[config.mk]
export PLATFORM = ihp-sg13g2
export DESIGN_NAME = instruction_sequencer
export DESIGN_NICKNAME = d
export VERILOG_FILES = /design/src/rtl/instruction_sequencer.sv
export SDC_FILE = /design/constraint.sdc
export NUM_CORES = 1
export LEC_CHECK = 0
export BUFFER_PORTS_ARGS = -buffer_cell sg13g2_buf_4
export CAP_MARGIN = 0
export CORE_ASPECT_RATIO = 1.2
export CORE_MARGIN = 25
export CORE_UTILIZATION = 57
export CTS_CLUSTER_SIZE = 4
export DETAILED_ROUTE_END_ITERATION = 7
export GPL_TIMING_DRIVEN = 0
export PLACE_DENSITY_LB_ADDON = 0.05
export RECOVER_POWER = 100
export SETUP_SLACK_MARGIN = 0.5
export SLEW_MARGIN = 25
export SYNTH_ARGS = -nofsm -noshare
export SYNTH_HDL_FRONTEND = slang
export SYNTH_SLANG_ARGS = --single-unit
[constraint.sdc]
create_clock -name clk -period 2.4 [get_ports clk]
set_input_delay 0 -clock clk [delete_from_list [all_inputs] [get_ports clk]]
set_output_delay 0 -clock clk [all_outputs]
set_load 0.005 [all_outputs]
[src/rtl/instruction_sequencer.sv]
// Steps each instruction through 1-3 memory cycle times driven by the TP1..TP9 pulse train.
// Optional ISEQ_INSTR_COUNT_EN builds the completed-instruction counter; otherwise instr_count is 0.
module instruction_sequencer (
    input  logic        clk,
    input  logic        reset,
    input  logic        tp1,
    input  logic        tp2,
    input  logic        tp3,
    input  logic        tp4,
    input  logic        tp5,
    input  logic        tp6,
    input  logic        tp7,
    input  logic        tp8,
    input  logic        tp9,
    input  logic        run,
    input  logic [14:0] mem_data,
    output logic [2:0]  opcode,
    output logic [11:0] addr,
    output logic [1:0]  mct_index,
    output logic        rd_strobe,
    output logic        wr_strobe,
    output logic        instr_done,
    output logic        tp_error,
    output logic [15:0] instr_count
);

    typedef enum logic [1:0] {IDLE, EXEC, ERROR} state_t;

    state_t      state, state_nxt;
    logic [8:0]  tp;
    logic [3:0]  pnum;
    logic        any_tp, multi_tp, match, bad_pulse;
    logic [1:0]  last_mct;
    logic [3:0]  exp_pulse, exp_nxt;
    logic [14:0] next_word, next_word_nxt;
    logic [2:0]  opcode_nxt;
    logic [11:0] addr_nxt;
    logic [1:0]  mct_nxt;
    logic        rd_nxt, wr_nxt, done_nxt, err_nxt;

    function automatic logic [1:0] last_mct_of(input logic [2:0] op);
        case (op)
            3'd0:    return 2'd0;
            3'd7:    return 2'd2;
            default: return 2'd1;
        endcase
    endfunction

    assign tp        = {tp9, tp8, tp7, tp6, tp5, tp4, tp3, tp2, tp1};
    assign any_tp    = |tp;
    assign multi_tp  = (tp & (tp - 9'd1)) != 9'd0;
    assign last_mct  = last_mct_of(opcode);
    assign match     = (pnum == exp_pulse);
    assign bad_pulse = multi_tp || (any_tp && !match);

    always_comb begin
        pnum = 4'd0;
        for (int i = 0; i < 9; i++) begin
            if (tp[i]) pnum = 4'(i + 1);
        end
    end

    always_ff @(posedge clk or posedge reset) begin
        if (reset) state <= IDLE;
        else       state <= state_nxt;
    end

    always_comb begin
        state_nxt = state;
        case (state)
            IDLE: begin
                if (multi_tp)          state_nxt = ERROR;
                else if (tp[0] && run) state_nxt = EXEC;
            end
            EXEC: begin
                if (bad_pulse)                                  state_nxt = ERROR;
                else if (tp[8] && mct_index >= last_mct && !run) state_nxt = IDLE;
            end
            default: state_nxt = ERROR;
        endcase
    end

    // Next values of every registered output; ERROR leaves everything frozen with strobes low.
    always_comb begin
        exp_nxt       = exp_pulse;
        next_word_nxt = next_word;
        opcode_nxt    = opcode;
        addr_nxt      = addr;
        mct_nxt       = mct_index;
        rd_nxt        = 1'b0;
        wr_nxt        = 1'b0;
        done_nxt      = 1'b0;
        err_nxt       = tp_error;
        case (state)
            IDLE: begin
                if (multi_tp) begin
                    err_nxt = 1'b1;
                end else if (tp[0] && run) begin
                    exp_nxt = 4'd2;
                    mct_nxt = 2'd0;
                end
            end
            EXEC: begin
                if (bad_pulse) begin
                    err_nxt = 1'b1;
                end else if (any_tp) begin
                    exp_nxt = (pnum == 4'd9) ? 4'd1 : pnum + 4'd1;
                    rd_nxt  = tp[1];
                    wr_nxt  = tp[7] && (opcode == 3'd3 || opcode == 3'd5) && mct_index == 2'd1;
                    if (tp[5] && mct_index == last_mct) next_word_nxt = mem_data;
                    if (tp[8]) begin
                        if (mct_index < last_mct) begin
                            mct_nxt = mct_index + 2'd1;
                        end else begin
                            done_nxt   = 1'b1;
                            opcode_nxt = next_word[14:12];
                            addr_nxt   = next_word[11:0];
                            mct_nxt    = 2'd0;
                        end
                    end
                end
            end
            default: err_nxt = 1'b1;
        endcase
    end

    always_ff @(posedge clk or posedge reset) begin
        if (reset) begin
            exp_pulse  <= 4'd1;
            next_word  <= '0;
            opcode     <= '0;
            addr       <= '0;
            mct_index  <= '0;
            rd_strobe  <= 1'b0;
            wr_strobe  <= 1'b0;
            instr_done <= 1'b0;
            tp_error   <= 1'b0;
        end else begin
            exp_pulse  <= exp_nxt;
            next_word  <= next_word_nxt;
            opcode     <= opcode_nxt;
            addr       <= addr_nxt;
            mct_index  <= mct_nxt;
            rd_strobe  <= rd_nxt;
            wr_strobe  <= wr_nxt;
            instr_done <= done_nxt;
            tp_error   <= err_nxt;
        end
    end

`ifdef ISEQ_INSTR_COUNT_EN
    always_ff @(posedge clk or posedge reset) begin
        if (reset)         instr_count <= '0;
        else if (done_nxt) instr_count <= instr_count + 16'd1;
    end
`else
    assign instr_count = '0;
`endif

endmodule

After elaboration in Yosys (flattened, before gate mapping)
Cells that the tools add are included.
{"block": "op_classes", "n_bitwise": 3, "mux": 42, "n_addsub": 3, "order_cmp": 2, "eq_ne": 17, "reduce_logical": 22}
{"operator": "4-bit 2-to-1 mux", "n": 13}
{"operator": "2-bit 2-to-1 mux", "n": 10}
{"operator": "1-bit 2-to-1 mux", "n": 14}
{"operator": "2-bit != test, second input constant", "n": 7}
{"operator": "2-bit one-hot mux with 2 select lines", "n": 3}
{"operator": "5-bit AND reduction", "n": 2}
{"operator": "9-bit AND", "n": 1}
{"operator": "9-bit nonzero test", "n": 1}
{"operator": "9-bit OR reduction", "n": 1}
{"operator": "9-bit by 1-bit subtractor with 9-bit output, second input constant", "n": 1}
{"operator": "4-bit one-hot mux with 2 select lines", "n": 1}
{"operator": "1-bit logical AND", "n": 7}
{"operator": "3-bit equality test, second input constant", "n": 2}
{"operator": "3-bit != test, second input constant", "n": 2}
{"operator": "6-bit AND reduction", "n": 1}
{"operator": "4-bit by 1-bit adder with 4-bit output, second input constant", "n": 1}
{"operator": "2-bit by 1-bit equality test with 1-bit output, second input constant", "n": 2}
{"operator": "4-bit equality test", "n": 1}
{"operator": "4-bit equality test, second input constant", "n": 1}
{"operator": "2-bit AND reduction", "n": 2}
{"operator": "4-bit AND reduction", "n": 1}
{"operator": "3-bit by 2-bit equality test with 1-bit output, second input constant", "n": 1}
{"operator": "3-bit logical NOT", "n": 1}
{"operator": "2-bit by 1-bit adder with 2-bit output, second input constant", "n": 1}
{"operator": "9 further kinds", "n": 12}
{"block": "totals", "reg_bits": 42, "in_bits": 27, "out_inout_bits": 37}

Logic depth before layout (Yosys ltp)
Gate-level depths: netlist (run 1).
{"block": "logic_depth", "depth_word": 15, "mapped_depth": 11}

Least setup slack after synthesis (run 1)
Ideal clock, no wire load.
{"block": "synth_timing", "kind": "input to register", "startpoint": "input tp7", "endpoint": "register opcode[0]", "setup_time_ps": 122, "stages": 11, "path_slack_ps": 920, "arrival_ps": 1358, "path_buffers": 4, "required_ps": 2278, "cell_sequence": "buf_8 > or4_1 > buf_4 > nor4_2 > nor4_1 > a221oi_1 > a22oi_1 > buf_4 > nor3_2 > buf_8 > mux2_1"}
{"block": "synth_between", "elab_chain_cells": 9, "word_cells_on_any_way": 13, "cone_classes": "1 x add/sub; 1 x eq/ne; 3 x mux; 2 x bitwise; 6 x reduce/logical"}
{"item": "start, declared", "line": "12", "source": "input logic tp7,"}
{"item": "branches (longest 8 deep; another with 9-bit by 1-bit subtractor with 9-bit output)"}
{"item": "5-bit AND reduction (no line) (*)"}
{"item": "end signal, assigned", "line": "141", "source": "opcode <= opcode_nxt;"}
{"item": "end, declared", "line": "17", "source": "output logic [2:0] opcode,"}
Every way passes the cells marked *.
A chain may end at the register's enable or synchronous reset.

Worst setup path after layout (run 1)
{"block": "layout_timing", "startpoint": "input tp8", "endpoint": "register addr[0]"}
{"block": "layout_between", "elab_chain_cells": 8, "word_cells_on_any_way": 12, "cone_classes": "1 x add/sub; 1 x eq/ne; 2 x mux; 2 x bitwise; 6 x reduce/logical"}
{"item": "start, declared", "line": "13", "source": "input logic tp8,"}
{"item": "branches (longest 7 deep; another with 9-bit by 1-bit subtractor with 9-bit output)"}
{"item": "5-bit AND reduction (no line) (*)"}
{"item": "end signal, assigned", "line": "142", "source": "addr <= addr_nxt;"}
{"item": "end, declared", "line": "18", "source": "output logic [11:0] addr,"}
Marks and branches as above.

==> summary.md, run 1 <==
| Metric | Value |
|---|---|
| Cell Area, Synth | 3970 um2 |
| Most frequent cell after synthesis | dfrbpq_1 |
| Metal2 WL | between 5 and 6 mm |
| Startpoint type of the worst setup path | input port |
| Fin crit period | 1.98 ns |
| First-pass DRT Iterations | 4 |
| Max-Slew Margin vs Limit | a little under 90% |
| Die area | between 15000 and 20000 um2 |
| Clock root cell | buf_4 |
| Peak supply drop | about 2.3 mV |
| Final setup vio count | 0 |
| TNS Setup | 0 ns |
| Max-fanout violation count | 0 |
| Min-delay worst type | in -> reg |
| Post-Synthesis Cells | 210 |
| FF+latch count, synth | 42 |
| CTS Buf Count | 9 |
| Clk pin slew, worst setup/hold paths | roughly 0.05 ns |
| Max-cap viol count | 0 |
| Vias in the first global route | between 1.5k and 2k |
| Final-report hold violation count | 0 |
| Gr usage total | roughly 7% |
| Outcome | completed |
| Boundary pin count | 64 |
| Routed length per placed instance | 28.1 um |
| GP Congestion | a little over 0.5 |
| Largest net degree at the start of global routing | 9 |
| First-pass GRT wire length | ~14 mm |
| PwrDens | 254 nW/um2 |
| Max clock buf depth | 2 |
| CTS Sinks | 42 |
| Post-Place Cells | around 280 |
| Fmax | 504 MHz |
| Largest cells by area after synthesis | dfrbpq_1 (52%), mux2_1 (13%), o21ai_1 (3.4%) |
| Final hold slack | roughly 0.070 ns |
| Primary FF master, synth | dfrbpq_1 |
| Core Box Area | around 6600 um2 |
| Crit share post-route | 82.7% |
| Worst Clk Skew | 0.00643 ns |
| Via count | between 1.5k and 2k |
| Die width | around 130 um |
| N_diodes | 0 |
| Metal4 routed WL | between 200 and 250 um |
| Pre-CTS setup slack | ~0.24 ns |
| Initial antenna violation count | 0 |
| Synth cell count leaders | dfrbpq_1 (42), mux2_1 (28), buf_1 (16) |
| Data required, critical path | 2.51 ns |
| Crit Path Max Fanout | 8 |
| Worst EP arrival | roughly 2.1 ns |
| H-tree level count | 3 |
| Die H | 141 um |
| CTS tree | done |
| PortBufs | 45 |
| Initial core utilization | 60.5% |
| Post-DRT Antenna Nets | 0 |
| Row count | 23 |
| Well Taps | 0 |
| Post-synth top area cell | dfrbpq_1 |
| Yosys synthesis warning count | 1 |
| Fin. max-slew vios | 0 |
| Worst-Margin Slew | 0.326 ns |
| DRC Markers | 0 |
| Mean area per synthesized cell | ~19 um2 |
| Clock latency at the later pin of the worst-skew pair | between 0.2 and 0.25 ns |
| Area growth syn-to-layout | 32.1% |
| Worst setup margin | 0.416 ns |
| DRT iter0 DRCs | 142 |
| Fin cells | around 320 |
| Post-DP HPWL | roughly 6.5 mm |
| CP endpoint kind | flip-flop |
| Fillers | between 200 and 300 |
| Layout net count | between 300 and 400 |
| Lkg Pwr | around 0.12 uW |
| RSZ-0062 raised after global routing | no |
| Metal3 routed WL | approximately 3.3 mm |
| Vias per inst | 5.85 |
| Share of layout cells above drive strength 1 | around 14% |
| Share of the synthesized area in the top cell type | between 50% and 60% |
| Routed WL | between 8 and 9 mm |
| Sequential area share after synthesis | roughly half |
| GRT Residual Overflow | 0 |
| Synth cell types | 32 |
| Crit Path Category | in -> reg |
| Tot Pwr | ~1300 uW |
## metal layers
metal	track usage (%)	vias to the layer above	part of all wire, %
Metal3	9.39	59	37
Metal4	0	0	2.8
Metal2	20.6	842	60
Metal1	-	959	-
Metal5	0	-	0
## timing repair
action                                  4_1_cts  5_1_grt
endpoints found under the setup margin       16       16
setup buffers                                 2        0
hold buffers                                 18        1
gates resized for setup                       0        2
pin swaps                                     2        0
endpoints found under the hold margin        18        1
## cell usage in the layout (no fill, tap or decap)
cell type | synthesis | layout
inv_1 | 6 | 12
buf_2 | 1 | 2
tielo | 1 | 16
buf_1 | 16 | 35
buf_8 | 3 | 1
nand2b_1 | 6 | 6
nand3_1 | 3 | 3
nor2b_1 | 1 | 1
buf_4 | 3 | 33
and2_1 | 7 | 7
mux2_2 | 5 | 5
nand2_1 | 10 | 11
or3_1 | 1 | 1
nor3_1 | 9 | 9
nor2_1 | 13 | 13
nand3b_1 | 1 | 1
mux2_1 | 28 | 28
a22oi_1 | 3 | 3
nand4_1 | 2 | 2
or4_1 | 1 | 1
o21ai_1 | 15 | 15
a221oi_1 | 2 | 2
nor4_2 | 1 | 1
a21o_1 | 2 | 2
a21oi_1 | 7 | 7
dfrbpq_1 | 42 | 42
or2_1 | 5 | 5
dlygate4sd3_1 | 0 | 19
nor3_2 | 2 | 2
nor4_1 | 8 | 8
dlygate4sd2_1 | 0 | 20
and4_1 | 4 | 4
xor2_1 | 1 | 1
## worst paths after layout
check	start	to	slack, ns	depth (start not counted)
min in group asynchronous	reset	state[1]	0.23	3
hold / removal	tp4	exp_pulse[1]	0.07	4
setup reg to reg	exp_pulse[1]	addr[0]	0.64	10
hold reg to reg	tp_error	tp_error	0.31	1
max in group asynchronous	reset	next_word[12]	1.33	6
setup / recovery	tp8	addr[0]	0.42	12
## worst max-delay path, cell delays in order
cell,delay [ns]
dlygate4sd3_1,0.35
buf_1,0.14
or2_1,0.13
buf_1,0.13
o21ai_1,0.12
nand3_1,0.15
a21oi_1,0.16
nand2_1,0.18
nor3_2,0.16
buf_1,0.15
buf_2,0.18
mux2_1,0.21
## metrics by stage
stage,util [%],instance area (um2)
global route,80.0,5240
detailed placement,73.5,4820
finish,80.0,5240
global placement,72.2,4730
floorplan,-,4080
CTS,80.7,5290
## logic make-up (layout without fill, tap and decap cells)
| logic type | count (synthesis) | after routing | synth area share, % |
|---|---|---|---|
| AO/OA/AOI/OAI | 29 | 29 | 7.23 |
| XOR/XNOR | 1 | 1 | 0.366 |
| buffers and inverters | 29 | 122 | 6.86 |
| flip-flops | 42 | 42 | 51.9 |
| multiplexers | 33 | 33 | 15.3 |
| other | 1 | 16 | 0.183 |
| AND/OR/NAND/NOR | 75 | 75 | 18.2 |
## power by group
part	switching, uW	internal, uW
sequential	0.0626	936
clock	159	145
combinational	42.5	50.1
total	202	1130
## final cells by class
cell class	instances	area (um2)	share of cell area [%]
sequential	42	2060	39.3
multi-input combinational	138	1630	31.0
timing repair buffer	78	1050	20.0
buffer	23	198	3.77
clock buffer	9	131	2.49
tie	16	116	2.22
clock inverter	6	32.7	0.623
inverter	6	32.7	0.623
## flip-flops by register name (all words and copies together) (netlist names)
register / count
next_word: 15
addr: 12
exp_pulse: 4
opcode: 3
mct_index: 2
state: 2
instr_done: 1
rd_strobe: 1
tp_error: 1
wr_strobe: 1
(Power assumes the default switching activity.)
==> run 2: changes to the inputs <==
--- a/config.mk
+++ b/config.mk
@@ -9,7 +9,7 @@
 export CAP_MARGIN = 0
 export CORE_ASPECT_RATIO = 1.2
 export CORE_MARGIN = 25
-export CORE_UTILIZATION = 57
+export CORE_UTILIZATION = 53
 export CTS_CLUSTER_SIZE = 4
 export DETAILED_ROUTE_END_ITERATION = 7
 export GPL_TIMING_DRIVEN = 0
==> constraint.sdc (replaced) <==
create_clock -name clk -period 2.04 [get_ports clk]
set_input_delay 0 -clock clk [delete_from_list [all_inputs] [get_ports clk]]
set_output_delay 0 -clock clk [all_outputs]
set_load 0.005 [all_outputs]
==> summary.md, run 2 (synthesized netlist as in run 1, its figures left out) <==
| Metric | Value |
|---|---|
| Outcome | completed |
| Global Route Metal2 Usage | ~17% |
| Final setup vio count | 0 |
| CTS Buf Count | 9 |
| Die width | between 100 and 150 um |
| Max-Slew Margin vs Limit | 87.7% |
| Row count | 24 |
| CTS tree | done |
| R2R Setup Slk | just under 0.4 ns |
| Final-report hold violation count | 0 |
| CP endpoint kind | flip-flop |
| Area of the multi-input gates | between 1500 and 2000 um2 |
| Max reg flops | 15 |
| Post-DRT Antenna Nets | 0 |
| Biggest register | next_word |
| DRT iter0 DRCs | roughly 180 |
| Clock latency at the later pin of the worst-skew pair | ~0.23 ns |
| Fin. max-slew vios | 0 |
| Max-fanout violation count | 0 |
| CTS Sinks | between 40 and 50 |
| Worst-Margin Slew | 0.307 ns |
| Final core utilization | roughly three quarters |
| Initial core utilization | a little under three fifths |
| R2r startpoint | exp_pulse[1] |
| Fin crit period | ~1.7 ns |
| Share of layout cells above drive strength 1 | about 17% |
| Metal3 Use GR | a little under 9% |
| Fmax | ~600 MHz |
| Routed length per placed instance | between 20 and 30 um |
| Peak supply drop | ~2.5 mV |
| Vias per inst | between 5 and 6 |
| RSZ-0062 raised after global routing | yes |
| GP Congestion | about 0.5 |
| Clk pin slew, worst setup/hold paths | 0.04 ns |
| Min-Delay Path Depth | 3 |
| Worst Clk Skew | 0.00523 ns |
| First-pass DRT Iterations | 4 |
| H-tree level count | 3 |
| Most frequent cells in the layout | dfrbpq_1 (41), buf_1 (38), buf_4 (35) |
| Fillers | about 290 |
| Initial antenna violation count | 0 |
| PwrDens | about 290 nW/um2 |
| Post-DP HPWL | between 6 and 7 mm |
| Max-cap viol count | 0 |
| Data required, critical path | 2.15 ns |
| GRT Residual Overflow | 0 |
| FF+latch area | about 2100 um2 |
| RR Endpoint | exp_pulse[0] |
| Crit Path Category | reg -> reg |
| Commonest non-fill, non-tap cell in the layout | dfrbpq_1 |
| GR Util Metal4 | less than 1% |
| Pre-CTS setup slack | -0.0999 ns |
| WHS Endpoint | state[0] |
| Largest regs | next_word x15, addr x12, exp_pulse x4 |
| First-pass GRT wire length | 12.9 mm |
| DRC Markers | 0 |
| Reg2reg path depth | 12 |
| Core Box Area | a little over 7000 um2 |
| Routed WL | around 8.5 mm |
| Worst EP arrival | about 1.8 ns |
| Die H | between 100 and 150 um |
| Max clock buf depth | 2 |
| Gr busiest metal | Metal2 |
| Area growth syn-to-layout | 36.1% |
| Lkg Pwr | 0.147 uW |
| Gr usage total | under 10% |
| Layout net count | 350 |
| Vias in the first global route | between 1.5k and 2k |
| Hold path startpoint | run |
| Largest net degree at the start of global routing | 9 |
| Final hold slack | between 0.02 and 0.025 ns |
| Via count | roughly 1.9k |
| N_diodes | 0 |
| PortBufs | between 40 and 50 |
| Well Taps | 0 |
| Min-delay worst type | in -> reg |
| Boundary pin count | 64 |
| Die area | around 19000 um2 |
| Worst setup margin | 0.384 ns |
| Startpoint type of the worst setup path | flip-flop |
| Crit Path Max Fanout | 4 |
| Clock root cell | buf_4 |
| Crit share post-route | ~80% |
-- run 2: worst max path at each step --
stage | start | end | slack (ns) | cells after the start
after global placement | tp2 | next_word[1] | 0.29 | 10
final | exp_pulse[1] | exp_pulse[0] | 0.38 | 12
after detailed placement | tp7 | addr[0] | -0.1 | 13
after global routing | exp_pulse[1] | addr[6] | 0.23 | 9
after floorplan | tp7 | opcode[0] | 0.56 | 11
after CTS | exp_pulse[2] | next_word[4] | 0.52 | 10
-- run 2: repair_timing --
action                     in CTS  in global routing
hold buffers                   17                  0
pin swaps                       4                 10
setup endpoints to repair      30                 30
gates cloned                    0                  0
setup buffers                   6                  7
gates resized for setup         5                 13
hold endpoints to repair       17                  0
-- run 2: critical path, stage by stage, from the launching register on --
cell      delay (ns)
dfrbpq_1        0.25
inv_4           0.04
nor4_1          0.25
nor4_1          0.10
a221oi_1        0.13
buf_1           0.11
buf_1           0.06
buf_1           0.06
buf_1           0.07
and4_1          0.14
o21ai_1         0.07
buf_1           0.12
mux2_1          0.15
-- run 2: cell type report --
type                            count  share of cell area (%)
Buffer                             23                    4.44
Clock buffer                        9                    2.42
Clock inverter                      6                   0.605
Inverter                            6                   0.706
Multi-Input combinational cell    138                    30.3
Sequential cell                    42                    38.1
Tie cell                           16                    2.15
Timing Repair Buffer               87                    21.2
-- run 2: metal layers --
layer	vias up	wire, um	share of wire, %
Metal1	980	-	-
Metal2	826	4900	58
Metal3	50	3280	39
Metal4	0	320	3.8
Metal5	-	0	0
-- run 2: power by group --
| group | switching (uW) | total, uW | internal, uW |
|---|---|---|---|
| clock network | 184 | 355 | 171 |
| registers | 0.0570 | 1100 | 1100 |
| logic | 48.9 | 109 | 60.1 |
-- run 2: stage by stage --
stage	total power [uW]	setup TNS, ns	instances	area (um2)
floorplan	1160	0	225	4080
global placement	1190	0	270	4730
detailed placement	1200	-1.34	282	4820
CTS	1570	0	320	5330
global route	1620	0	327	5400
finish	1560	0	327	5400
==> run 3: changes to the inputs <==
==> constraint.sdc (replaced) <==
create_clock -name clk -period 1.6 [get_ports clk]
set_input_delay 0 -clock clk [delete_from_list [all_inputs] [get_ports clk]]
set_output_delay 0 -clock clk [all_outputs]
set_load 0.005 [all_outputs]
==> summary.md, run 3 (synthesized netlist as in run 1, its figures left out) <==
| Metric | Value |
|---|---|
| Outcome | completed |
| Min-delay worst type | in -> reg |
| TNS Setup | 0 ns |
| Post-DP HPWL | 6.35 mm |
| Metal4 routed WL | 425 um |
| Die area | 18700 um2 |
| CTS tree | done |
| GRT Residual Overflow | 0 |
| DRT iter0 DRCs | 100 |
| Lkg Pwr | 0.136 uW |
| Worst Clk Skew | ~0.013 ns |
| Layout net count | 360 |
| First-pass GRT wire length | roughly 14 mm |
| Row count | 24 |
| Metal2 WL | about 5.1 mm |
| Fin. max-slew vios | 0 |
| R2R Setup Slk | 0.001 ns |
| Max reg flops | 15 |
| Fin crit period | between 1.5 and 2 ns |
| Worst-Margin Slew | approximately 0.33 ns |
| Max-cap viol count | 0 |
| R2r startpoint | exp_pulse[1] |
| Crit share post-route | about 100% |
| First-pass DRT Iterations | 4 |
| H-tree level count | 3 |
| Data required, critical path | between 1.5 and 2 ns |
| Max clock buf depth | 2 |
| N_diodes | 0 |
| Reg2reg path depth | 12 |
| Min-Delay Path Depth | 4 |
| Crit Path Max Fanout | 4 |
| Largest net degree at the start of global routing | 9 |
| Vias per inst | a little under 6 |
| Die width | 129 um |
| Clock latency at the later pin of the worst-skew pair | between 0.2 and 0.25 ns |
| Commonest non-fill, non-tap cell in the layout | dfrbpq_1 |
| Core Box Area | ~7100 um2 |
| Via count | a little under 2k |
| CTS Sinks | 42 |
| Routed length per placed instance | approximately 27 um |
| Clock root cell | buf_4 |
| Gr usage total | 6.76% |
| RSZ-0062 raised after global routing | yes |
| Peak supply drop | around 3.1 mV |
| Initial core utilization | between 50% and 60% |
| Initial antenna violation count | 0 |
| Max-fanout violation count | 0 |
| Clk pin slew, worst setup/hold paths | 0.04 ns |
| Die H | around 140 um |
| Most frequent cells in the layout | dfrbpq_1 (40), buf_1 (39), buf_4 (34) |
| Final hold slack | around 0.064 ns |
| GP Congestion | 0.536 |
| CTS Buf Count | 9 |
| Worst EP arrival | about 1.7 ns |
| PwrDens | ~360 nW/um2 |
| Max-Slew Margin vs Limit | a little under 90% |
| DRC Markers | 0 |
| Area growth syn-to-layout | 43.0% |
| Post-DRT Antenna Nets | 0 |
| Biggest register | next_word |
| RR Endpoint | exp_pulse[2] |
| Boundary pin count | 64 |
| Startpoint type of the worst setup path | flip-flop |
| Largest regs | next_word x15, addr x12, exp_pulse x4 |
| Fmax | roughly 630 MHz |
| Hold path startpoint | tp4 |
| WHS Endpoint | exp_pulse[1] |
| Routed WL | 9.18 mm |
| Final setup vio count | 0 |
| Share of layout cells above drive strength 1 | between 20% and 30% |
| PortBufs | 45 |
| Final-report hold violation count | 0 |
| Well Taps | 0 |
| CP endpoint kind | flip-flop |
| Vias in the first global route | ~1.9k |
| Crit Path Category | reg -> reg |
| Metal3 routed WL | roughly 3.7 mm |
## run 3: changes by cell type in the layout (fill, tap and decap cells not counted), sizes merged
cell and delta:
dlygate4sd3 +2, buf +9, dlygate4sd2 -1
## run 3: final cells by class
cell class / count / area (um2)
repair buffers: 97 / 1380
clock inverters: 6 / 32.7
flip-flops and latches: 42 / 2060
fillers: 266 / 1420
plain buffers: 23 / 232
clock buffers: 9 / 131
tie cells: 16 / 116
inverters: 6 / 34.5
multi-input cells: 138 / 1680
## run 3: routing by layer
metal   share of wire, %  global-route usage (%)
Metal4               4.6                   0.240
Metal5                 0                       0
Metal2                55                    18.2
Metal3                40                    9.43
## run 3: what timing repair did
action / 4_1_cts / 5_1_grt
hold buffers: 17 / 2
setup buffers: 15 / 6
endpoints found under the setup margin: 42 / 42
endpoints found under the hold margin: 17 / 2
gates resized for setup: 26 / 6
pin swaps: 16 / 8
## run 3: worst max-delay path by stage
stage / startpoint / end / depth (start not counted)
3_3_place_gp: tp2 / next_word[14] / 10
5_1_grt: exp_pulse[2] / exp_pulse[0] / 12
6_report: exp_pulse[1] / exp_pulse[2] / 12
4_1_cts: exp_pulse[2] / exp_pulse[2] / 12
2_1_floorplan: tp7 / opcode[0] / 11
3_5_place_dp: tp7 / next_word[14] / 13
## run 3: per-stage QoR
step                utilization [%]  cells  power, uW  instance area (um2)  setup slack (ns)
CTS                            78.4    329       2000                 5560            0.0957
detailed placement             68.1    282       1530                 4830            -0.523
global route                   79.9    337       2080                 5670            -0.109
floorplan                         -    225       1470                 4090             0.160
finish                         79.9    337       2020                 5670          0.000970
global placement               66.9    270       1520                 4750            -0.188
## run 3: report_power, final
part | internal (uW) | switching [uW] | total [uW]
logic | 81.9 | 67.6 | 150
clock network | 218 | 250 | 468
registers | 1400 | 0.0781 | 1400
total | 1700 | 318 | 2020
## run 3: critical path: stages (launching register included)
cell      delay [ns]
dfrbpq_2        0.20
and2_1          0.09
a21o_1          0.12
nor4_2          0.18
a221oi_1        0.10
buf_1           0.10
buf_1           0.06
buf_1           0.06
buf_1           0.07
and4_1          0.08
o21ai_1         0.14
buf_2           0.13
mux2_1          0.15
